**src/rtl/tff_bank_pkg.sv**
```systemverilog
// Shared definitions for the T-FF bank counter: mode encodings and the
// carry-chain helper used to build up/down toggle vectors.
package tff_bank_pkg;

  localparam logic [1:0] MODE_TGL = 2'b00;
  localparam logic [1:0] MODE_UP  = 2'b01;
  localparam logic [1:0] MODE_DN  = 2'b10;
  localparam logic [1:0] MODE_LD  = 2'b11;

  localparam int unsigned CHAIN_MAX = 64;

  // Toggle bit idx of a binary counter: every lower bit is 1 (up) or 0 (down).
  function automatic logic chain_bit(input logic [CHAIN_MAX-1:0] q,
                                     input int unsigned idx,
                                     input logic dn);
    logic r;
    r = 1'b1;
    for (int unsigned k = 0; k < CHAIN_MAX; k++) begin
      if (k < idx) begin
        r = r & (q[k] ^ dn);
      end else begin
        r = r;
      end
    end
    return r;
  endfunction

endpackage

```
**src/rtl/tff_bank_counter_cell.sv**
```systemverilog
// One-bit toggle flip-flop with synchronous active-high reset and enable.
module tff_cell (
  input  logic clk,
  input  logic rst,
  input  logic rst_val,
  input  logic en,
  input  logic t,
  output logic q
);

  // State bit: reset value, toggle when enabled, otherwise hold.
  always_ff @(posedge clk) begin
    if (rst) begin
      q <= rst_val;
    end else if (en) begin
      q <= q ^ t;
    end else begin
      q <= q;
    end
  end

endmodule

```
**src/rtl/tff_bank_counter.sv**
```systemverilog
// WIDTH-bit toggle bank / up-down counter with load built on tff_cell.
// Optional modulo wrap point enabled by defining TFF_BANK_MODULO_EN.
module tff_bank_counter
  import tff_bank_pkg::*;
#(
  parameter int unsigned          WIDTH    = 8,
  parameter int unsigned          SATURATE = 0,
  parameter logic [WIDTH-1:0]     RST_VAL  = '0
) (
  input  logic             clk,
  input  logic             rst,
  input  logic             en,
  input  logic [1:0]       mode,
  input  logic [WIDTH-1:0] t_in,
  input  logic [WIDTH-1:0] load_val,
`ifdef TFF_BANK_MODULO_EN
  input  logic [WIDTH-1:0] modulus,
`endif
  output logic [WIDTH-1:0] q,
  output logic             ovf
);

  logic [CHAIN_MAX-1:0] q_ext_s;
  logic [WIDTH-1:0]     up_tv_s;
  logic [WIDTH-1:0]     dn_tv_s;
  logic [WIDTH-1:0]     tv_s;
  logic [WIDTH-1:0]     max_s;
  logic                 up_end_s;
  logic                 dn_end_s;
  logic                 ovf_next_s;

  assign q_ext_s = CHAIN_MAX'(q);

`ifdef TFF_BANK_MODULO_EN
  // Values above the modulus (reached by load or toggle) also wrap/clamp.
  assign max_s    = modulus;
  assign up_end_s = (q >= modulus);
`else
  assign max_s    = '1;
  assign up_end_s = &q;
`endif
  assign dn_end_s = ~|q;

  // Toggle-vector selection; wraps and clamps force tv = q ^ target.
  always_comb begin
    tv_s       = '0;
    ovf_next_s = 1'b0;
    case (mode)
      MODE_TGL: begin
        tv_s = t_in;
      end
      MODE_UP: begin
        if (up_end_s) begin
          ovf_next_s = 1'b1;
          if (SATURATE != 0) begin
            tv_s = q ^ max_s;
          end else begin
            tv_s = q;
          end
        end else begin
          tv_s = up_tv_s;
        end
      end
      MODE_DN: begin
        if (dn_end_s) begin
          ovf_next_s = 1'b1;
          if (SATURATE != 0) begin
            tv_s = '0;
          end else begin
            tv_s = q ^ max_s;
          end
        end else begin
          tv_s = dn_tv_s;
        end
      end
      MODE_LD: begin
        tv_s = q ^ load_val;
      end
      default: begin
        tv_s = '0;
      end
    endcase
  end

  for (genvar i = 0; i < WIDTH; i++) begin : g_bit
    assign up_tv_s[i] = chain_bit(q_ext_s, i, 1'b0);
    assign dn_tv_s[i] = chain_bit(q_ext_s, i, 1'b1);

    tff_cell u_cell (
      .clk     (clk),
      .rst     (rst),
      .rst_val (RST_VAL[i]),
      .en      (en),
      .t       (tv_s[i]),
      .q       (q[i])
    );
  end

  // Overflow pulse register, cleared by reset or a disabled cycle.
  always_ff @(posedge clk) begin
    if (rst) begin
      ovf <= 1'b0;
    end else if (!en) begin
      ovf <= 1'b0;
    end else begin
      ovf <= ovf_next_s;
    end
  end

endmodule

```
**config.mk**
```make
export PLATFORM = asap7
export DESIGN_NAME = tff_bank_counter
export DESIGN_NICKNAME = d
export VERILOG_FILES = /design/src/rtl/tff_bank_pkg.sv /design/src/rtl/tff_bank_counter_cell.sv /design/src/rtl/tff_bank_counter.sv
export SDC_FILE = /design/constraint.sdc
export NUM_CORES = 1
export LEC_CHECK = 0
export ABC_CLOCK_PERIOD_IN_PS = 510
export BUFFER_PORTS_ARGS = -buffer_cell BUFx2_ASAP7_75t_R
export CORE_MARGIN = 1.5
export CORE_UTILIZATION = 41
export CORNER = TC
export CTS_BUF_LIST = BUFx4_ASAP7_75t_R BUFx8_ASAP7_75t_R
export DETAILED_ROUTE_END_ITERATION = 8
export GPL_TIMING_DRIVEN = 0
export PLACE_DENSITY = 0.65
export SLEW_MARGIN = 20
export SYNTH_ARGS = -nofsm -noshare
export SYNTH_HDL_FRONTEND = slang
export SYNTH_SLANG_ARGS = --single-unit
```
**constraint.sdc**
```tcl
# times in ps, capacitances in fF
create_clock -name clk -period 510 [get_ports clk]
set_clock_uncertainty 15 [all_clocks]
set_input_delay 51 -clock clk [delete_from_list [all_inputs] [get_ports clk]]
set_output_delay 51 -clock clk [all_outputs]
set_load 5 [all_outputs]
```
==> results.md <==
Clock network:
- Clock tree synthesis found a total of 9 sinks.
- Clock-pin slew was measured on the worst setup and hold paths at 15 ps.
- The H-tree level count is 1.
- The number of CTS-inserted buffers is 3.
- The clock reaches the later pin of the worst-skew pair after 47 ps.
- The cts-stage hold buffer count is 0.
- The CTS tree is built.
- The root buffer cell is BUFx4.
- The post-CTS resize count is 0.
- Buffers added to address setup during post-CTS repair amount to 0.
- The clock passes through at most 2 buffers.

Finish:
- Of the cells placed in the final design, the portion with a size suffix greater than 1 is 0.549.
- The most frequent standard cell in the layout excluding fill and tap cells is BUFx2.
- The top cell types in the final layout, fill and taps aside, are BUFx2 (39), INVx1 (16), DFFHQNx1 (9), OA211x2 (7), AND4x1 (7).
- The register area is 2.62 µm².
- From synthesis to final layout, the design area changed by 28.3%.
- The multi-input combinational cells in the finished layout cover a total of 8.59 µm².
- For this run, the share of the core covered by cells in the final layout is 0.551.
- The fill cell instance count of the final layout is 174.
- The finished layout holds 182 standard cells, fillers aside.
- In the final design database the tool counted 164 nets.
- The number of antenna diodes in the final layout is 0.

Critical path:
- The critical path's top delay family is simple AND/OR/NAND/NOR gates.
- The arrival time at the worst endpoint is 296 ps.
- STA classifies the critical path endpoint as a flip-flop.
- The critical path goes through AND5x2 > AND5x2 > OA31x2 > XNOR2x1 > AND2x4.
- STA classifies the critical path startpoint as a flip-flop.
- The worst stage delay on the critical path is 78 ps.
- The cell type with the highest occurrence count on the critical path is AND5x2.
- The type of the worst setup path is reg2reg.
- On the critical path, the stage with the largest delay is an instance of DFFHQNx1.
- Together, buffers and inverters on the worst path number 0.
- The largest driver fanout on the critical path is 6.
- The critical path data required time is 532 ps.

Pwr:
- The share of total power consumed by net switching is 0.322.
- The power per unit of standard cell area is 5100 nW/µm².
- The analysis attributes to net switching a power of 0.0000275 W.
- Overall power consumption after layout is estimated at 0.0000853 W.
- Summed over all cells, the static leakage comes to 13.6 nW.
- The register share of total power is 0.326.
- The power share of the combinational group is 0.418.
- The internal power of the cells totals 0.0000578 W.
- Across the VDD grid, the largest voltage drop is 2.46 mV.
- Of the total power, the clock network draws 0.257.

Die:
- The floorplan die area is 74.6 µm².
- For this configuration, the core starts out at a cell density of 0.429.
- 30 I/O pins were placed.
- The area of the core region is 30.3 µm².
- The horizontal die dimension is 8.64 µm.
- The vertical extent of the die is 8.64 µm.
- The standard-cell row count is 20.

Synthesis:
- After synthesis, the netlist uses 29 different library cells.
- Synthesis handed over a netlist of 109 instances.
- Synthesis produced a netlist with a net count of 130.
- The number of synthesized register bits is 9.
- For this run, the leading register cell type out of synthesis is DFFHQNx1.
- The post-synthesis async set-or-reset flop share is 0.
- The part of the Yosys area used for sequential elements is 0.202.
- Each instance of the synthesized netlist takes up on average 0.119 µm².
- The yosys synthesis warning count is 1.
- The cell area after synthesis is 13.0 µm².

Drt:
- The sum of routed wire length over all layers is 284 µm.
- The final route contains 1062 vias.
- The routed design uses 19 µm of M4 wire.
- The number of optimization iterations in the first detailed-route pass is 2.
- The vias per cell is 5.84.
- The detailed router finished its first iteration with 30 violations.
- The post-route antenna net violation count is 0.
- In the final routing, the length of wire on M2 measures 110 µm.
- After detailed routing, the number of remaining DRC violations is 0.
- The mean routed wirelength per cell is 1.56 µm.
- The M3 routed wirelength is 130 µm.

Global routing:
- Across every metal layer, demand over resource in global routing totals 0.0464.
- The total overflow reported by the global router is 0.
- Entering global routing, the biggest net connects 11 pins.
- The via count of the first global-routing pass was 1043.
- The wire length of the first global-routing pass is 458 µm.

Timing:
- The number of pins exceeding their max-slew limit in the final report is 0.
- Setup repair after global routing left no endpoint under its margin.
- For the pin with the worst max-slew slack, the measured transition is 67.8 ps.
- Setup violations remaining at the end of the flow were counted as 0.
- The final number of hold-violating endpoints is 0.
- The headroom to the max-slew limit is 0.788.
- Dividing the final minimum period by the clock period gives 0.538.
- After routing, the total negative slack on setup checks comes to 0 ps.
- The fmax is 3.64 GHz.
- After layout, the minimum clock period comes to 274 ps.

Placed design:
- The number of instances in the placed design is 178.
- Port buffering added 29 buffers.
- The final HPWL from detailed placement is 229 µm.
- The global placement routability congestion is 0.468.

Worst hold path:
- The type of the most critical hold path is in2reg.

Run:
- Max-cap violations in this run came to 0.

Run status:
- The flow ran to the end, and the final reports show no timing, DRC or antenna violations.
[sequential cells by signal, summed over array words and instances, names as in the netlist]
name            count
g_bit.u_cell.q      8
ovf                 1
[cells in the mapped netlist (2+ instances only)]
library cell	count	area, µm²
AO21x1	5	0.437
AND2x2	5	0.437
BUFx6f	2	0.292
BUFx2	10	0.729
OAI21x1	2	0.233
XNOR2x2	6	0.962
OA211x2	7	0.816
OR3x1	4	0.350
INVx1	16	0.700
XNOR2x1	2	0.350
AO32x1	3	0.350
OR2x2	5	0.437
AOI211x1	3	0.525
AND5x2	2	0.583
XOR2x2	2	0.321
AND5x1	3	0.350
OA21x2	2	0.204
NOR2x1	4	0.350
AO22x1	2	0.262
AND4x1	7	0.714
DFFHQNx1	9	2.62
[tightest hold or removal path, delay by kind of cell]
family	cells	cell delay [ps]
simple gates	1	23
buf+inv	1	19
compound gates	1	11
[layer usage]
layer / share of wire / global-route usage
M2: 0.39 / 0.0916
M3: 0.46 / 0.0909
M4: 0.067 / 0.0129
M5: 0.081 / 0.0316
M6: 0 / 0
M7: 0 / 0
[through the flow]
| stage | hold slack (ps) | setup WS [ps] | area (µm²) |
|---|---|---|---|
| 2_1_floorplan | 53.8 | 246 | 13.0 |
| 4_1_cts | 28.9 | 236 | 16.7 |
| 6_report | 28.8 | 236 | 16.7 |
| 5_1_grt | 29.7 | 231 | 16.7 |
| 3_3_place_gp | 65.2 | 236 | 16.3 |
| 3_5_place_dp | 65.4 | 234 | 16.3 |
[area by class of cell]
class / instances / area share
Buffer: 13 / 0.0663
Clock buffer: 4 / 0.0244
Inverter: 16 / 0.0419
Multi-Input combinational cell: 71 / 0.514
Sequential cell: 9 / 0.157
Tap cell: 40 / 0.0698
Timing Repair Buffer: 29 / 0.127
[worst paths after layout]
kind | slack [ps] | from | cells after the start | endpoint
setup / recovery | 236 | g_bit[5].u_cell.q | 5 | g_bit[7].u_cell.q
hold / removal | 29 | rst | 3 | g_bit[5].u_cell.q
setup reg to reg | 236 | g_bit[5].u_cell.q | 5 | g_bit[7].u_cell.q
hold reg to reg | 67 | g_bit[7].u_cell.q | 2 | g_bit[7].u_cell.q
[logic make-up after synthesis]
family | Yosys count | share of synthesized area
buf+inv | 29 | 0.139
xor+xnor | 10 | 0.125
flops | 9 | 0.202
compound gates | 25 | 0.234
simple gates | 36 | 0.300
[power by group through the flow]
stage / sequential [W] / clock, W / combinational [W]
after global placement: 0.0000284 / 0 / 0.0000355
final: 0.0000278 / 0.0000219 / 0.0000356
after floorplan: 0.0000279 / 0 / 0.0000286
after detailed placement: 0.0000284 / 0 / 0.0000358
after CTS: 0.0000278 / 0.0000217 / 0.0000359
after global routing: 0.0000280 / 0.0000222 / 0.0000371
Power figures use the tool's default switching activity.
